### src/rtl/dmem_arbiter.sv
// ---------------------------------------------------------------------------
// dmem_arbiter
//
// Shares the single-port data memory between the core load/store port (c_*)
// and a DMA/debug master (d_*). One beat is granted per cycle; the grant is
// combinational so an uncontended request completes in the same cycle.
// Read data is captured from the memory's combinational read port and is
// returned one cycle after the grant on the winner's rdata/rvalid outputs.
//
// Fairness: round-robin alternation when both request. A DMA beat issued
// with d_lock=1 enters a burst lock. During the lock, the DMA keeps the
// memory for at most MAX_BURST consecutive beats while the core waits, and
// then the core gets one beat.
//
// Ports
//   clk, reset                  clock, synchronous active-high reset
//   c_req/c_we/c_size/c_addr/c_wdata   core request fields
//   c_gnt, c_stall              core beat accepted / core waiting
//   c_rvalid, c_rdata           core read return (one cycle after grant)
//   d_req/d_we/d_size/d_addr/d_wdata   DMA request fields
//   d_lock                      DMA asks for a burst lock
//   d_gnt                       DMA beat accepted
//   d_rvalid, d_rdata           DMA read return (one cycle after grant)
//   m_we/m_size/m_addr/m_wdata  memory command, muxed from the winner
//   m_rdata                     memory combinational read data
// ---------------------------------------------------------------------------
module dmem_arbiter #(
    parameter int ADDR_W    = 32,
    parameter int DATA_W    = 32,
    parameter int MAX_BURST = 4
) (
    input  logic              clk,
    input  logic              reset,

    input  logic              c_req,
    input  logic              c_we,
    input  logic [2:0]        c_size,
    input  logic [ADDR_W-1:0] c_addr,
    input  logic [DATA_W-1:0] c_wdata,
    output logic              c_gnt,
    output logic              c_stall,
    output logic              c_rvalid,
    output logic [DATA_W-1:0] c_rdata,

    input  logic              d_req,
    input  logic              d_we,
    input  logic [2:0]        d_size,
    input  logic [ADDR_W-1:0] d_addr,
    input  logic [DATA_W-1:0] d_wdata,
    input  logic              d_lock,
    output logic              d_gnt,
    output logic              d_rvalid,
    output logic [DATA_W-1:0] d_rdata,

    output logic              m_we,
    output logic [2:0]        m_size,
    output logic [ADDR_W-1:0] m_addr,
    output logic [DATA_W-1:0] m_wdata,
    input  logic [DATA_W-1:0] m_rdata
);

    localparam int BW = $clog2(MAX_BURST + 1);
    localparam logic [BW-1:0] BMAX = BW'(MAX_BURST);

    localparam logic [0:0] ST_RR   = 1'b0;
    localparam logic [0:0] ST_LOCK = 1'b1;

    // Arbitration state
    logic [0:0]        state_q, state_d;
    logic              last_q,  last_d;    // 0 = core won last, 1 = DMA
    logic [BW-1:0]     bcnt_q,  bcnt_d;

    // Read-return state
    logic              c_rvalid_q, c_rvalid_d;
    logic              d_rvalid_q, d_rvalid_d;
    logic [DATA_W-1:0] c_rdata_q,  c_rdata_d;
    logic [DATA_W-1:0] d_rdata_q,  d_rdata_d;

    logic              c_gnt_w, d_gnt_w;

    // -----------------------------------------------------------------------
    // Grant. Forced low during reset so no beat (and no write) can issue.
    // -----------------------------------------------------------------------
    always_comb begin
        c_gnt_w = 1'b0;
        d_gnt_w = 1'b0;
        if (!reset) begin
            if (state_q == ST_LOCK && d_req) begin
                // Lock: DMA owns the port until it has used its burst budget;
                // then the core gets a beat if it is waiting, otherwise the
                // DMA simply continues.
                if (bcnt_q < BMAX) begin
                    d_gnt_w = 1'b1;
                end else if (c_req) begin
                    c_gnt_w = 1'b1;
                end else begin
                    d_gnt_w = 1'b1;
                end
            end else if (c_req && d_req) begin
                // Contended round-robin: whoever did not win last time.
                if (last_q) begin
                    c_gnt_w = 1'b1;
                end else begin
                    d_gnt_w = 1'b1;
                end
            end else begin
                c_gnt_w = c_req;
                d_gnt_w = d_req;
            end
        end
    end

    // -----------------------------------------------------------------------
    // Next-state: lock FSM, burst counter, last winner.
    // -----------------------------------------------------------------------
    always_comb begin
        state_d = state_q;
        last_d  = last_q;
        bcnt_d  = bcnt_q;

        if (c_gnt_w) begin
            last_d = 1'b0;
            bcnt_d = '0;
        end
        if (d_gnt_w) begin
            last_d = 1'b1;
        end

        case (state_q)
            ST_RR: begin
                // The beat that opens the lock already counts toward the
                // burst, so the core waits at most MAX_BURST DMA beats.
                if (d_gnt_w && d_lock) begin
                    state_d = ST_LOCK;
                    bcnt_d  = BW'(1);
                end
            end
            ST_LOCK: begin
                if (!d_req || (d_gnt_w && !d_lock)) begin
                    state_d = ST_RR;
                    bcnt_d  = '0;
                end else if (d_gnt_w) begin
                    bcnt_d = (bcnt_q == BMAX) ? BMAX : bcnt_q + BW'(1);
                end
            end
            default: begin
                state_d = ST_RR;
                bcnt_d  = '0;
            end
        endcase
    end

    // -----------------------------------------------------------------------
    // Read return: capture memory data on a granted read; rvalid pulses for
    // the following cycle only. rdata holds until the next read.
    // -----------------------------------------------------------------------
    always_comb begin
        c_rvalid_d = c_gnt_w & ~c_we;
        d_rvalid_d = d_gnt_w & ~d_we;
        c_rdata_d  = c_rvalid_d ? m_rdata : c_rdata_q;
        d_rdata_d  = d_rvalid_d ? m_rdata : d_rdata_q;
    end

    always_ff @(posedge clk) begin
        if (reset) begin
            state_q    <= ST_RR;
            last_q     <= 1'b1;     // core wins the first tie
            bcnt_q     <= '0;
            c_rvalid_q <= 1'b0;
            d_rvalid_q <= 1'b0;
            c_rdata_q  <= '0;
            d_rdata_q  <= '0;
        end else begin
            state_q    <= state_d;
            last_q     <= last_d;
            bcnt_q     <= bcnt_d;
            c_rvalid_q <= c_rvalid_d;
            d_rvalid_q <= d_rvalid_d;
            c_rdata_q  <= c_rdata_d;
            d_rdata_q  <= d_rdata_d;
        end
    end

    // -----------------------------------------------------------------------
    // Outputs. With no grant the memory sees the core fields but m_we is low.
    // -----------------------------------------------------------------------
    assign c_gnt    = c_gnt_w;
    assign d_gnt    = d_gnt_w;
    assign c_stall  = c_req & ~c_gnt_w;

    assign c_rvalid = c_rvalid_q;
    assign c_rdata  = c_rdata_q;
    assign d_rvalid = d_rvalid_q;
    assign d_rdata  = d_rdata_q;

    assign m_we    = (c_gnt_w & c_we) | (d_gnt_w & d_we);
    assign m_size  = d_gnt_w ? d_size  : c_size;
    assign m_addr  = d_gnt_w ? d_addr  : c_addr;
    assign m_wdata = d_gnt_w ? d_wdata : c_wdata;

endmodule

### config.mk
export PLATFORM = ihp-sg13g2
export DESIGN_NAME = dmem_arbiter
export DESIGN_NICKNAME = d
export VERILOG_FILES = /design/src/rtl/dmem_arbiter.sv
export SDC_FILE = /design/constraint.sdc
export NUM_CORES = 1
export LEC_CHECK = 0
export ABC_CLOCK_PERIOD_IN_PS = 1200
export BUFFER_PORTS_ARGS = -buffer_cell sg13g2_buf_2
export CORE_MARGIN = 20
export CORE_UTILIZATION = 44
export CTS_BUF_LIST = sg13g2_buf_8 sg13g2_buf_16
export DETAILED_ROUTE_END_ITERATION = 8
export PLACE_DENSITY = 0.8
export SYNTH_ARGS = -nofsm -noshare
export SYNTH_HDL_FRONTEND = slang
export SYNTH_SLANG_ARGS = --single-unit
export TNS_END_PERCENT = 100
### constraint.sdc
create_clock -name clk -period 1.2 [get_ports clk]
set_input_delay 0.12 -clock clk [delete_from_list [all_inputs] [get_ports clk]]
set_output_delay 0.12 -clock clk [all_outputs]
set_load 0.005 [all_outputs]
### ihp-sg13g2_excerpts/config.mk
# Some lines of ihp-sg13g2/config.mk
# A value set with ?= is a default, which the design's own settings replace.
export DONT_USE_CELLS += \
sg13g2_lgcp_1 \
sg13g2_sighold \
sg13g2_slgcp_1 \
sg13g2_dfrbp_2
export IO_PLACER_V ?= Metal2
export IO_PLACER_H ?= Metal3
export MIN_ROUTING_LAYER    ?= Metal2
export MAX_ROUTING_LAYER    ?= Metal5
### ihp-sg13g2_excerpts/tech.lef
# Some lines of ihp-sg13g2/lef/sg13g2_tech.lef
LAYER Metal1
  TYPE ROUTING ;
  DIRECTION HORIZONTAL ;
  PITCH 0.42 ;
  WIDTH 0.16 ;
END Metal1
LAYER Metal2
  TYPE ROUTING ;
  DIRECTION VERTICAL ;
  PITCH 0.48 ;
  WIDTH 0.20 ;
END Metal2
LAYER Metal3
  TYPE ROUTING ;
  DIRECTION HORIZONTAL ;
  PITCH 0.42 ;
  WIDTH 0.20 ;
END Metal3
LAYER Metal4
  TYPE ROUTING ;
  DIRECTION VERTICAL ;
  PITCH 0.48 ;
  WIDTH 0.20 ;
END Metal4
LAYER Metal5
  TYPE ROUTING ;
  DIRECTION HORIZONTAL ;
  PITCH 0.42 ;
  WIDTH 0.20 ;
END Metal5
# Some lines of ihp-sg13g2/lef/sg13g2_stdcell.lef
SITE CoreSite
  CLASS CORE ;
  SIZE 0.48 BY 3.78 ;
END CoreSite
### ihp-sg13g2_excerpts/setRC.tcl
# Some lines of ihp-sg13g2/setRC.tcl
# Resistance in kohm and capacitance in pF, per um of wire. Final timing uses extracted values instead.
set_layer_rc -layer Metal2 -resistance 2.53519E-03 -capacitance 1.69121E-04
set_layer_rc -layer Metal3 -resistance 1.54329E-03 -capacitance 1.82832E-04
set_layer_rc -layer Metal4 -resistance 6.31424E-04 -capacitance 1.66454E-04
set_layer_rc -layer Metal5 -resistance 6.84051E-04 -capacitance 8.57431E-05
set_wire_rc -signal -resistance 2.07259E-03 -capacitance 1.73072E-04
set_wire_rc -clock -resistance 2.48603E-03 -capacitance 1.44812E-04
### ihp-sg13g2_excerpts/cells.lib
/* An excerpt, not the whole library; the values are those that the flow read. It holds, for a
   selection of cell families, the type with the most total area after synthesis (run 1). It also
   covers part of the worst setup path after layout (run 1). Some of that path's arcs have their
   delay table, in full. Of an arc's conditions, only those that set its delay on the path are kept.
   Everything else is left out. */
/* ihp-sg13g2/lib/sg13g2_stdcell_typ_1p20V_25C.lib */
library (sg13g2_stdcell_typ_1p20V_25C) {
  delay_model : table_lookup;
  capacitive_load_unit (1,pf);
  leakage_power_unit : "1pW";
  time_unit : "1ns";
  voltage_unit : "1V";
  nom_temperature : 25;
  nom_voltage : 1.2;
  operating_conditions (sg13g2_stdcell_typ_1p20V_25C) {
    process : 1;
    temperature : 25;
    voltage : 1.2;
  }
  lu_table_template (TIMING_DELAY_7x7ds1) {
    variable_1 : input_net_transition;
    variable_2 : total_output_net_capacitance;
  }
  cell (sg13g2_buf_16) {
    area : 45.36;
    cell_leakage_power : 1385.39;
    pin (X) {
      direction : "output";
      function : "A";
    }
    pin (A) {
      direction : "input";
      capacitance : 0.0170499;
      rise_capacitance : 0.0173358;
      fall_capacitance : 0.016764;
    }
  }
  cell (sg13g2_dfrbpq_1) {
    area : 48.9888;
    cell_leakage_power : 510.516;
    pin (Q) {
      direction : "output";
      function : "IQ";
      timing () {
        related_pin : "CLK";
        timing_sense : non_unate;
        timing_type : rising_edge;
        cell_rise (TIMING_DELAY_7x7ds1) {
          index_1 ("0.0186, 0.0966, 0.174, 0.3294, 0.6408, 1.263, 2.5074");
          index_2 ("0.001, 0.0234, 0.039, 0.0648, 0.108, 0.18, 0.3");
          values ( \
            "0.156312, 0.221556, 0.264872, 0.336742, 0.456284, 0.655461, 0.98727", \
            "0.193883, 0.259702, 0.303134, 0.374646, 0.494267, 0.693571, 1.02603", \
            "0.219552, 0.28525, 0.328671, 0.400172, 0.519756, 0.718981, 1.05283", \
            "0.258003, 0.323679, 0.367198, 0.438686, 0.558207, 0.75734, 1.0894", \
            "0.313349, 0.378983, 0.422406, 0.494019, 0.613563, 0.812697, 1.14462", \
            "0.389671, 0.455303, 0.498808, 0.570266, 0.689911, 0.889149, 1.22102", \
            "0.492522, 0.55849, 0.601935, 0.673454, 0.793027, 0.992345, 1.32417" \
          );
        }
      }
    }
    pin (CLK) {
      direction : "input";
      capacitance : 0.00276968;
      rise_capacitance : 0.00296935;
      fall_capacitance : 0.00253673;
    }
    pin (D) {
      direction : "input";
      capacitance : 0.00141962;
      rise_capacitance : 0.00140953;
      fall_capacitance : 0.00142972;
    }
    pin (RESET_B) {
      direction : "input";
      capacitance : 0.00508666;
      rise_capacitance : 0.00509659;
      fall_capacitance : 0.00507838;
    }
    ff (IQ,IQN) {
      clear : "RESET_B'";
      clocked_on : "CLK";
      next_state : "D";
    }
  }
  cell (sg13g2_mux2_1) {
    area : 18.144;
    cell_leakage_power : 246.339;
    pin (X) {
      direction : "output";
      function : "(!S*A0)+(S*A1)";
      timing () {
        related_pin : "S";
        timing_sense : negative_unate;
        timing_type : combinational;
        when : "(A0 * !A1)";
        cell_fall (TIMING_DELAY_7x7ds1) {
          index_1 ("0.0186, 0.0966, 0.174, 0.3294, 0.6408, 1.263, 2.5074");
          index_2 ("0.001, 0.0234, 0.039, 0.0648, 0.108, 0.18, 0.3");
          values ( \
            "0.138607, 0.204684, 0.240811, 0.299048, 0.395457, 0.555442, 0.821987", \
            "0.171992, 0.237997, 0.274246, 0.332492, 0.428918, 0.58914, 0.855724", \
            "0.193266, 0.259153, 0.295551, 0.353757, 0.450214, 0.610351, 0.876965", \
            "0.223782, 0.289763, 0.326061, 0.384371, 0.480781, 0.640974, 0.90745", \
            "0.268417, 0.334422, 0.370815, 0.429111, 0.525507, 0.685743, 0.952196", \
            "0.330238, 0.396961, 0.433315, 0.491585, 0.588106, 0.748273, 1.01484", \
            "0.412935, 0.481315, 0.517845, 0.576458, 0.672935, 0.833431, 1.0999" \
          );
        }
      }
    }
    pin (A0) {
      direction : "input";
      capacitance : 0.00278055;
      rise_capacitance : 0.00282301;
      fall_capacitance : 0.00273808;
    }
    pin (A1) {
      direction : "input";
      capacitance : 0.00288461;
      rise_capacitance : 0.0029269;
      fall_capacitance : 0.00284232;
    }
    pin (S) {
      direction : "input";
      capacitance : 0.00505031;
      rise_capacitance : 0.00509659;
      fall_capacitance : 0.00500403;
    }
  }
  cell (sg13g2_nor2b_1) {
    area : 9.072;
    cell_leakage_power : 130.258;
    pin (Y) {
      direction : "output";
      function : "!(A+!B_N)";
    }
    pin (A) {
      direction : "input";
      capacitance : 0.00292348;
      rise_capacitance : 0.00299738;
      fall_capacitance : 0.00284958;
    }
    pin (B_N) {
      direction : "input";
      capacitance : 0.00226593;
      rise_capacitance : 0.00229613;
      fall_capacitance : 0.00223574;
    }
  }
}
Word level (Yosys, flattened, before mapping)
Index checks and enable logic that the tools add are counted.

Output and inout bits: 137. Input bits: 173. Bits in registers: 71.

Add/subtract/negate cells: 1. Mux-type cells: 24. Eq/ne operators: 1. Order comparisons: 1. Bitwise logic cells: 10. Reductions and logical operators: 8.

Operators with widths (number): 32-bit 2-to-1 mux (2); 3-bit 2-to-1 mux (6); 1-bit 2-to-1 mux (14); 3-bit case mux with 2 select lines (1); 1-bit bitwise AND (5); 1-bit logical AND (4); 1-bit inverter (4); 3-bit by 1-bit adder with 3-bit output (second input constant) (1); 3-bit == test (second input constant) (1); 3-bit less-than comparator (second input constant) (1); 1-bit logical NOT (2); 1-bit case mux with 2 select lines (1); 2-bit OR reduction (1); 1-bit logical OR (1); 1-bit bitwise OR (1).

Longest topological paths before layout
Gate-level depths: netlist (run 1).

Depth in word-level cells: 8. Depth in mapped cells: 8. Gate-level depth less buffers: 4.

Worst setup path after synthesis (run 1)
Ideal clock, no wire load.

Path kind: register to register. Start point: register state_q. End point: register d_rdata_q[17] (netlist: d_rdata[17]). Setup time: 0.122 ns. Cell stages (with the launch flop): 8. Data arrival time: 1.008 ns. Path buffers: 3. Path slack: 0.070 ns. Cells stage by stage: dfrbpq_1 > mux2_2 > a21oi_2 > buf_8 > nor2b_2 > buf_8 > buf_16 > mux2_1.

Word-level cells in the longest chain between the ends: 4.

RTL lines: start, declared (RTL line 69) `logic [0:0] state_q, state_d;`; start signal, assigned (RTL line 174) `state_q <= state_d;`; 1-bit logical AND (RTL line 88) `if (state_q == ST_LOCK && d_req) begin`; 1-bit 2-to-1 mux (RTL line 88); 1-bit 2-to-1 mux (RTL line 87) `if (!reset) begin`; 1-bit bitwise AND (RTL line 159) `d_rvalid_d = d_gnt_w & ~d_we;`; end signal, assigned (RTL line 180) `d_rdata_q <= d_rdata_d;`; end, declared (RTL line 77) `logic [DATA_W-1:0] d_rdata_q, d_rdata_d;`.

No other way between the ends. A chain may end at the register's enable or synchronous reset.

Worst setup path in the final report (run 1)
Start point: register state_q. End point: output m_addr[24].

Word-level cells in the longest chain between the ends: 4.

RTL lines: 1-bit logical AND (RTL line 88); 1-bit 2-to-1 mux (RTL line 88); 1-bit 2-to-1 mux (RTL line 87); 32-bit 2-to-1 mux (RTL line 198) `assign m_addr = d_gnt_w ? d_addr : c_addr;`; end, declared (RTL line 57) `output logic [ADDR_W-1:0] m_addr,`.

No other way between the ends.

Cells and area after synthesis (run 1), for the excerpt's cell types
Instances and area: dfrbpq_1 (number 71, total area 3478.2 um^2); mux2_1 (number 131, total area 2376.9 um^2); nor2b_1 (number 68, total area 616.9 um^2); buf_16 (number 3, total area 136.1 um^2); types not in the excerpt (21) (number 63, total area 656.8 um^2); all cells (number 336, total area 7264.8 um^2).

Cell delays on the worst setup path of the routed design (run 1)
With extracted wires. A load is pins plus wire; the timer also models wire resistance, so a delay can differ from the table's value at that load.

Path kind: register to output. Launch clock arrival: 0.2892 ns.

Arcs: dfrbpq_1 (timing arc CLK to Q, transitions rise to rise, input wire delay 0.0000 ns, input slew 0.0267 ns, fanout 2, output load 0.0090 pF, cell delay 0.1836 ns); mux2_2 (timing arc S to X, transitions rise to fall, input wire delay 0.0000 ns, input slew 0.0464 ns, fanout 2, output load 0.0109 pF, cell delay 0.1888 ns); a21oi_2 (timing arc A1 to Y, transitions fall to rise, input wire delay 0.0002 ns, input slew 0.0470 ns, fanout 1, output load 0.0124 pF, cell delay 0.0860 ns); buf_8 (timing arc A to X, transitions rise to rise, input wire delay 0.0002 ns, input slew 0.0830 ns, fanout 5, output load 0.0429 pF, cell delay 0.1036 ns); buf_8 (timing arc A to X, transitions rise to rise, input wire delay 0.0002 ns, input slew 0.0360 ns, fanout 6, output load 0.0584 pF, cell delay 0.0866 ns); buf_8 (timing arc A to X, transitions rise to rise, input wire delay 0.0005 ns, input slew 0.0413 ns, fanout 7, output load 0.0435 pF, cell delay 0.0835 ns); mux2_1 (timing arc S to X, transitions rise to fall, input wire delay 0.0003 ns, input slew 0.0346 ns, fanout 1, output load 0.0073 pF, cell delay 0.1640 ns); buf_2 (timing arc A to X, transitions fall to fall, input wire delay 0.0001 ns, input slew 0.0456 ns, fanout 1, output load 0.0110 pF, cell delay 0.0870 ns).

Data arrival time: 1.2740 ns. Required time: 1.0800 ns. Path slack: -0.1940 ns.

==> results of run 1 <==
-- registers in the layout, indices dropped and copies added (netlist names) --
register and count:
c_rdata 32, d_rdata 32, bcnt_q 3, c_rvalid 1, d_rvalid 1, last_q 1, state_q 1
-- power by group through the flow --
stage | sequential, µW | clock, µW | combinational [µW]
6_report | 3370 | 2840 | 1050
5_1_grt | 3380 | 3000 | 1120
4_1_cts | 3370 | 2900 | 1030
3_5_place_dp | 3400 | 0 | 940
3_3_place_gp | 3400 | 0 | 921
2_1_floorplan | 3390 | 0 | 442
-- worst paths after layout --
path	end	cells after the start	from	slack, ns
worst min-delay path	d_rdata[16]$_SDFFE_PP0P_	2	m_rdata[16]	0.03
worst max-delay path	m_addr[24]	7	state_q$_SDFF_PP0_	-0.19
worst max register to register	d_rdata[1]$_SDFFE_PP0P_	8	state_q$_SDFF_PP0_	-0.07
worst min register to register	bcnt_q[0]$_SDFF_PP0_	2	bcnt_q[0]$_SDFF_PP0_	0.33
-- metal layers --
metal | wire length (µm) | share of wire | up-vias | global-route usage
Metal3 | 10600 | 0.43 | 131 | 0.1713
Metal2 | 12780 | 0.52 | 1797 | 0.2915
Metal4 | 1150 | 0.047 | 0 | 0.007738
Metal1 | - | - | 2021 | -
Metal5 | 0 | 0 | - | 0
-- stage by stage --
stage | total power, µW | utilization | setup slack, ns
after floorplan | 3835 | - | 0.06997
after CTS | 7300 | 0.7508 | -0.1839
after global routing | 7498 | 0.7558 | -0.2615
after detailed placement | 4340 | 0.6671 | -0.02064
after global placement | 4316 | 0.6671 | -0.006647
final | 7262 | 0.7558 | -0.1940
-- area by class of cell --
class / count / area [µm²] / area share
tie cells: 71 / 515.3 / 0.04265
clock inverters: 9 / 48.99 / 0.004055
inverters: 2 / 10.89 / 0.0009010
flip-flops and latches: 71 / 3478 / 0.2879
clock buffers: 17 / 749.3 / 0.06202
multi-input cells: 236 / 3362 / 0.2783
repair buffers: 371 / 3917 / 0.3242
-- synthesized netlist by cell type --
cell type    n  area [µm²]
a21o_1       3       38.10
a21oi_1      5       45.36
a21oi_2      1       14.52
a221oi_1     1       14.52
a22oi_1      1       10.85
and2_1       1       9.072
buf_1        7       50.80
buf_16       3       136.1
buf_2       10       90.72
buf_4        1       14.52
buf_8        5       117.9
dfrbpq_1    71        3478
inv_1        2       10.89
mux2_1     131        2377
mux2_2       1       19.96
nand2_1      6       43.55
nand2b_1     6       54.43
nand4_1      2       21.77
nor2_1       1       7.258
nor2b_1     68       616.9
nor2b_2      1       12.70
nor3_1       2       18.14
o21ai_1      3       27.22
or2_1        3       27.22
tiehi        1       7.258
-- what timing repair did --
action | in CTS | in global routing
hold endpoints to repair | 1 | 0
pin swaps | 3 | 2
setup endpoints to repair | 103 | 135
hold buffers | 1 | 0
cloned | 0 | 0
setup buffers | 16 | 1
resized for setup | 39 | 4
-- kinds of logic after synthesis --
family          share of synthesized area
mux                                0.3299
simple gates                       0.1116
flops                              0.4788
buf+inv                           0.05794
compound gates                    0.02072
other cells                     0.0009990
==> out/summary.txt, run 1 <==
Drt initial violations -> 178
Final Hold Fails -> 0
Post-route cell area -> 12080 µm²
Critical path class -> reg -> out
Worst-Skew Late Latency -> 0.29 ns
Slew margin rel. -> 0.9224
Reg power frac -> 0.464
Syn_area_per_cell -> 21.62 µm²
Leak pwr -> 0.3723 µW
Ys Warns -> 1
Pins over their fanout limit -> 1
Most common cell type on the critical path -> buf_8
Total Wirelength -> 24530 µm
Max-Cap Viols -> 0
Register area share after synthesis -> 0.4788
GRT Resource Usage Total -> 0.1138
Cts bufs inserted -> 17
Initial antenna violation count -> 0
Share of post-route cells with drive strength above 1 -> 0.4685
Via density per instance -> 5.082
Switch share -> 0.1713
RSZ-0062 raised after global routing -> true
DRC -> 0
Critical path fanouts, max -> 7
Hold Slack -> 0.02685 ns
Die span in y -> 168.5 µm
Status -> finished, violations left
Failing checks -> max-fanout violations, negative setup slack
Final HPWL DP -> 20850 µm
Post-Syn Instances -> 336
Htree depth -> 4
Well Taps -> 0
Synth unique cells -> 25
Slowest-stage cell, CP -> mux2_2
Min Tclk post-route -> 1.394 ns
Vias in the first global route -> 3995
Worst Slack Setup Final -> -0.1940 ns
DR WL/cell -> 31.58 µm
I/O Buffers -> 309
Vias -> 3949
Largest net degree at the start of global routing -> 17
Finished Layout Cells -> 777
Internal power -> 6018 µW
Placed cells -> 733
Ant. Diodes -> 0
Tcrit/Tclk final -> 1.162
Max frequency -> 0.7174 GHz
Worst EP arrival -> 1.27 ns
Die footprint -> 28390 µm²
HP Class -> in -> reg
Rows -> 33
Clock power share -> 0.391
Routed Antenna Nets -> 0
Core Footprint -> 15990 µm²
Most frequent cells in the layout -> 312 x buf_2, 131 x mux2_1, 71 x dfrbpq_1, 71 x tiehi, 68 x nor2b_1
Die Width -> 168.5 µm
Worst-Margin Slew -> 0.1947 ns
Critical Path Start Type -> flip-flop
CTS tree -> done
Commonest non-fill, non-tap cell in the layout -> buf_2
Worst Path Required -> 1.08 ns
Num ports -> 310
Max rail drop VDD -> 7.001 mV
Fill count -> 629
Setup Skew -> 0.005673 ns
Slowest Stage Delay on Critical Path -> 0.19 ns
Area of the mapped netlist -> 7265 µm²
First-pass GRT wire length -> 34270 µm
Post-synthesis register bit count -> 71
CTS max path bufs -> 2
Clock Tree Root -> buf_8
CP cell instances -> mux2_2 > a21oi_2 > buf_8 > buf_8 > buf_8 > mux2_1 > buf_2
Synthesis-to-layout area growth -> 66.31%
Setup TNS Final -> -13.54 ns
PwrDens -> 601.1 nW/µm²
Total gr overflow -> 0
Placed Area -> 10670 µm²
Drt first pass iters -> 4
Fin. max-slew vios -> 0
Register clock-pin slew on the reported worst setup and hold paths -> 0.03 ns
CP top delay family -> buffers and inverters
Initial Utilization -> 0.4544
Comb pwr share -> 0.145
Clock Sinks -> 71
CP Capture Type -> output pin
RD Place Congestion -> 0.7223
Final setup violation count -> 132
WP buf/inv -> 4
Psw -> 1244 µW
Nets@finish -> 943
Note: power is estimated with default switching activity, not from simulation.
==> run 2: changes to the inputs <==
Settings changed: RECOVER_POWER set to 100.
==> run 2 against run 1 <==
The run still ends with max-fanout violations, negative setup slack unresolved; clock-buffer cell count did not move; highest routed layer unchanged; die area unchanged; critical endpoint is now m_addr[26]; register-to-register slack about the same; final area is 1.3% lower; setup slack got worse by 0.010 ns; largest power group unchanged.
==> out/summary.txt, run 2 (synthesized netlist as in run 1, its figures left out) <==
Status -> finished, violations left
Failing checks -> max-fanout violations, negative setup slack
RD Place Congestion -> 0.7223 (unchanged)
Synthesis-to-layout area growth -> 64.16%
Vias in the first global route -> 3995 (unchanged)
Slowest Stage Delay on Critical Path -> 0.19 ns (about the same)
Ant. Diodes -> 0 (unchanged)
Share of post-route cells with drive strength above 1 -> 0.3835 (-0.08494)
Via density per instance -> 5.069 (-0.25%)
Htree depth -> 4 (unchanged)
Initial Utilization -> 0.4544 (unchanged)
Slew margin rel. -> 0.9229 (about the same)
Vias -> 3939 (-0.25%)
CP top delay family -> multiplexers
Critical path class -> reg -> out
Initial antenna violation count -> 0 (unchanged)
Rows -> 33 (unchanged)
Die footprint -> 28390 µm² (unchanged)
Core Footprint -> 15990 µm² (unchanged)
Slowest-stage cell, CP -> mux2_2
Register clock-pin slew on the reported worst setup and hold paths -> 0.03 ns (about the same)
Routed Antenna Nets -> 0 (unchanged)
Setup Skew -> 0.005212 ns (-0.0004617 ns)
Total Wirelength -> 24460 µm (-0.31%)
Commonest non-fill, non-tap cell in the layout -> buf_2
Worst Slack Setup Final -> -0.2044 ns (-0.01040 ns)
Most frequent cells in the layout -> 247 x buf_2, 131 x mux2_1, 93 x buf_1, 71 x dfrbpq_1, 71 x tiehi
Cts bufs inserted -> 17 (unchanged)
Worst Path Required -> 1.08 ns (about the same)
Max rail drop VDD -> 8.451 mV (+21%)
WP buf/inv -> 4 (unchanged)
Num ports -> 310 (unchanged)
Final HPWL DP -> 20850 µm (unchanged)
HP Class -> in -> reg
Fin. max-slew vios -> 0 (unchanged)
Final setup violation count -> 132 (unchanged)
Leak pwr -> 0.3717 µW (-0.18%)
Hold Slack -> 0.02739 ns (+0.0005364 ns)
RSZ-0062 raised after global routing -> true
Clock Sinks -> 71 (unchanged)
CP Capture Type -> output pin
Well Taps -> 0 (unchanged)
First-pass GRT wire length -> 34270 µm (unchanged)
Pre-CTS WS -> -0.02064 ns (unchanged)
CP cell instances -> mux2_2 > a21oi_2 > buf_8 > buf_8 > buf_2 > mux2_1 > buf_2
Critical path fanouts, max -> 6 (-1)
CTS max path bufs -> 2 (unchanged)
Worst Hold Path Cells -> 2 (unchanged)
Pins over their fanout limit -> 1 (unchanged)
GRT Resource Usage Total -> 0.1138 (unchanged)
Final Hold Fails -> 0 (unchanged)
Die Width -> 168.5 µm (unchanged)
Tcrit/Tclk final -> 1.170 (+0.008666)
Worst-Margin Slew -> 0.1933 ns (-0.001386 ns)
Critical Path Start Type -> flip-flop
Drt first pass iters -> 4 (unchanged)
Total power -> 7235 µW (-0.37%)
CTS tree -> done
Max frequency -> 0.7120 GHz (-0.74%)
Clock Tree Root -> buf_8
Crit. path cell count -> 7 (unchanged)
PwrDens -> 606.7 nW/µm² (+0.93%)
I/O Buffers -> 309 (unchanged)
Drt initial violations -> 188 (+5.6%)
DRC -> 0 (unchanged)
Max-Cap Viols -> 0 (unchanged)
Nets@finish -> 943 (unchanged)
DR WL/cell -> 31.48 µm (-0.31%)
Largest net degree at the start of global routing -> 17 (unchanged)
Worst-Skew Late Latency -> 0.29 ns (about the same)
Total gr overflow -> 0 (unchanged)
Die span in y -> 168.5 µm (unchanged)
Worst Reg-to-Reg Cells -> 8 (unchanged)
Worst EP arrival -> 1.28 ns (about the same)
Min Tclk post-route -> 1.404 ns (+0.01040 ns)
==> run 2: cell count changes in the layout (fill, tap and decap cells not counted) <==
cell | before | now
buf_2 | 312 | 247
buf_16 | 23 | 22
buf_1 | 27 | 93
==> run 2: path summary, 6_finish.rpt <==
path / startpoint / end / slack (ns)
setup / recovery: state_q$_SDFF_PP0_ / m_addr[26] / -0.20
hold / removal: m_rdata[16] / d_rdata[16]$_SDFFE_PP0P_ / 0.03
setup reg to reg: state_q$_SDFF_PP0_ / d_rdata[1]$_SDFFE_PP0P_ / -0.08
hold reg to reg: bcnt_q[0]$_SDFF_PP0_ / bcnt_q[0]$_SDFF_PP0_ / 0.34
==> run 2: layout make-up <==
cell class / instances / area (µm²)
clock buffer: 17 / 749.3
clock inverter: 9 / 48.99
fill: 661 / 4061
inverter: 2 / 10.89
multi-input combinational: 236 / 3362
sequential: 71 / 3478
tie: 71 / 515.3
timing repair buffer: 371 / 3761
==> run 2: power breakdown <==
part	internal [µW]	switching [µW]
Sequential	3340	33.2
Combinational	644	383
Clock	2010	825
Total	5990	1240
==> run 2: what timing repair did <==
| item | 4_1_cts | 5_1_grt |
|---|---|---|
| gates resized for setup | 39 | 4 |
| setup endpoints to repair | 103 | 135 |
| cloned | 0 | 0 |
| hold endpoints to repair | 1 | 0 |
| hold buffers | 1 | 0 |
| setup buffers | 16 | 1 |
| pin swaps | 3 | 2 |
==> run 2: per-layer routing <==
layer	GRT usage	wire, µm
Metal5	0	0
Metal4	0.007738	1109
Metal3	0.1713	10600
Metal2	0.2915	12740
==> run 2: through the flow <==
| stage | area [µm²] | setup TNS, ns | utilization | cells |
|---|---|---|---|---|
| final | 11930 | -13.31 | 0.7460 | 777 |
| after global placement | 10670 | -0.02941 | 0.6671 | 733 |
| after CTS | 12000 | -12.58 | 0.7508 | 776 |
| after global routing | 11930 | -21.24 | 0.7460 | 777 |
| after detailed placement | 10670 | -0.1631 | 0.6671 | 733 |
| after floorplan | 7773 | 0 | - | 406 |
==> run 3: changes to the inputs <==
Settings changed: ABC_CLOCK_PERIOD_IN_PS 1200 to not set, CORE_UTILIZATION 44 to 38, PLACE_DENSITY 0.8 to 0.7, RECOVER_POWER 100 to not set.
==> run 3 against run 2 <==
The flow still finishes with violations (max-fanout violations, negative setup slack); register-to-register slack gained 0.05 ns; clock power hardly changed; largest power group unchanged; sequential share of layout area decreased by 0.34 points; highest routed layer unchanged.
==> out/summary.txt, run 3 (synthesized netlist as in run 1, its figures left out) <==
Ant. Diodes -> 0 (unchanged)
Psw -> 1219 µW (-1.8%)
Critical path fanouts, max -> 8 (+2)
Failing checks -> max-fanout violations, negative setup slack
Synthesis-to-layout area growth -> 66.11%
Slew margin rel. -> 0.9257 (+0.002807)
Min Tclk post-route -> 1.384 ns (-0.01997 ns)
Tcrit/Tclk final -> 1.154 (-0.01664)
Max frequency -> 0.7223 GHz (+1.4%)
Final setup violation count -> 84 (-36%)
Critical Path Start Type -> flip-flop
Die Width -> 178.3 µm (+5.8%)
Share of post-route cells with drive strength above 1 -> 0.4659 (+0.08237)
Status -> finished, violations left
RD Place Congestion -> 0.6109 (-15%)
Worst EP arrival -> 1.26 ns (-0.02 ns)
Initial antenna violation count -> 0 (unchanged)
Final HPWL DP -> 19830 µm (-4.9%)
Die span in y -> 178.3 µm (+5.8%)
Worst Slack Setup Final -> -0.1844 ns (+0.01997 ns)
Leak pwr -> 0.4953 µW (+33%)
I/O Buffers -> 309 (unchanged)
Drt initial violations -> 123 (-35%)
Well Taps -> 0 (unchanged)
Htree depth -> 4 (unchanged)
Max rail drop VDD -> 10.63 mV (+26%)
Worst-Skew Late Latency -> 0.29 ns (about the same)
DR WL/cell -> 29.67 µm (-5.8%)
Clock Sinks -> 71 (unchanged)
Worst-Margin Slew -> 0.1862 ns (-0.007040 ns)
Vias -> 3778 (-4.1%)
Cts bufs inserted -> 17 (unchanged)
DRC -> 0 (unchanged)
Rows -> 35 (+6.1%)
Register clock-pin slew on the reported worst setup and hold paths -> 0.03 ns (about the same)
Worst Path Required -> 1.08 ns (about the same)
Most frequent cells in the layout -> 314 x buf_2, 131 x mux2_1, 71 x dfrbpq_1, 71 x tiehi, 68 x nor2b_1
Setup Skew -> 0.005218 ns (+0.000006720 ns)
Total power -> 7231 µW (about the same)
CTS max path bufs -> 2 (unchanged)
CP Capture Type -> output pin
Critical path class -> reg -> out
Initial Utilization -> 0.3986 (-0.05583)
RSZ-0062 raised after global routing -> true
Comb pwr share -> 0.142 (about the same)
Pre-CTS WS -> -0.07285 ns (-0.05221 ns)
Pins over their fanout limit -> 1 (unchanged)
Final Hold Fails -> 0 (unchanged)
GRT Resource Usage Total -> 0.09331 (-0.02047)
Routed wl Metal4 -> 340 µm (-69%)
Num ports -> 310 (unchanged)
Die footprint -> 31780 µm² (+12%)
CTS tree -> done
Reg power frac -> 0.466 (about the same)
Finished Layout Cells -> 777 (unchanged)
Largest net degree at the start of global routing -> 17 (unchanged)
DR WL Metal3 -> 10680 µm (+0.71%)
First-pass GRT wire length -> 31860 µm (-7.0%)
Internal power -> 6012 µW (+0.31%)
Commonest non-fill, non-tap cell in the layout -> buf_2
Fin. max-slew vios -> 0 (unchanged)
Via density per instance -> 4.862 (-4.1%)
Total gr overflow -> 0 (unchanged)
Drt first pass iters -> 4 (unchanged)
Nets@finish -> 943 (unchanged)
Placed cells -> 733 (unchanged)
Total Wirelength -> 23050 µm (-5.8%)
Max-Cap Viols -> 0 (unchanged)
Routed Antenna Nets -> 0 (unchanged)
HP Class -> in -> reg
Clock Tree Root -> buf_8
Vias in the first global route -> 3913 (-2.1%)
Clock power share -> 0.391 (about the same)
Routed length on Metal2 -> 12030 µm (-5.6%)
Switch share -> 0.1685 (-0.003027)
PwrDens -> 599.2 nW/µm² (-1.2%)
Core Footprint -> 18230 µm² (+14%)
Fin util -> 0.6621 (-0.08388)
[run 3: cell count changes in the layout (fill, tap and decap cells not counted)]
cell,before,now
buf_16,22,26
buf_8,24,15
buf_2,247,314
buf_4,1,3
buf_1,93,29
[run 3: layout make-up]
type	instances	area (µm²)
fill	896	6158
timing repair buffer	371	3903
sequential	71	3478
multi-input combinational	236	3362
clock buffer	17	749.3
tie	71	515.3
clock inverter	9	48.99
inverter	2	10.89
[run 3: per-stage QoR]
| stage | hold slack [ns] | setup TNS [ns] | cell area [µm²] |
|---|---|---|---|
| final | 0.03452 | -10.98 | 12070 |
| after global routing | 0.01005 | -15.72 | 12070 |
| after CTS | 0.01208 | -11.69 | 11860 |
| after detailed placement | 0.2721 | -0.3466 | 10770 |
| after global placement | 0.2649 | 0 | 10760 |
| after floorplan | 0.1781 | 0 | 7773 |
[run 3: layer usage]
layer   GRT usage  share of wire  vias up
Metal5          0              0        -
Metal3     0.1524           0.46       56
Metal4  0.0008611          0.015        0
Metal2     0.2285           0.52     1701
Metal1          -              -     2021
[run 3: worst paths after layout]
| check | startpoint | end | slack, ns | cells after the start |
|---|---|---|---|---|
| max reg2reg | state_q$_SDFF_PP0_ | c_rdata[0]$_SDFFE_PP0P_ | -0.03 | 8 |
| min | m_rdata[23] | d_rdata[23]$_SDFFE_PP0P_ | 0.03 | 2 |
| min reg2reg | bcnt_q[0]$_SDFF_PP0_ | bcnt_q[0]$_SDFF_PP0_ | 0.32 | 2 |
| max | state_q$_SDFF_PP0_ | m_wdata[7] | -0.18 | 7 |
[run 3: power groups by stage]
| stage | Clock (µW) | Combinational, µW | Sequential (µW) |
|---|---|---|---|
| 2_1_floorplan | 0 | 442 | 3390 |
| 3_3_place_gp | 0 | 934 | 3400 |
| 3_5_place_dp | 0 | 952 | 3400 |
| 4_1_cts | 2890 | 1000 | 3370 |
| 5_1_grt | 2990 | 1100 | 3380 |
| 6_report | 2830 | 1030 | 3370 |
[run 3: worst max-delay path, cell delays in order, from the launching register on]
cell	delay, ns
dfrbpq_1	0.18
mux2_2	0.19
a21oi_2	0.09
buf_8	0.12
buf_8	0.08
buf_8	0.08
mux2_1	0.16
buf_2	0.09
[run 3: repair_timing]
item	in CTS	in global routing
endpoints found under the hold margin	1	0
setup endpoints to repair	69	115
resized for setup	12	10
pin swaps	1	0
hold buffers	1	0
setup buffers	7	11
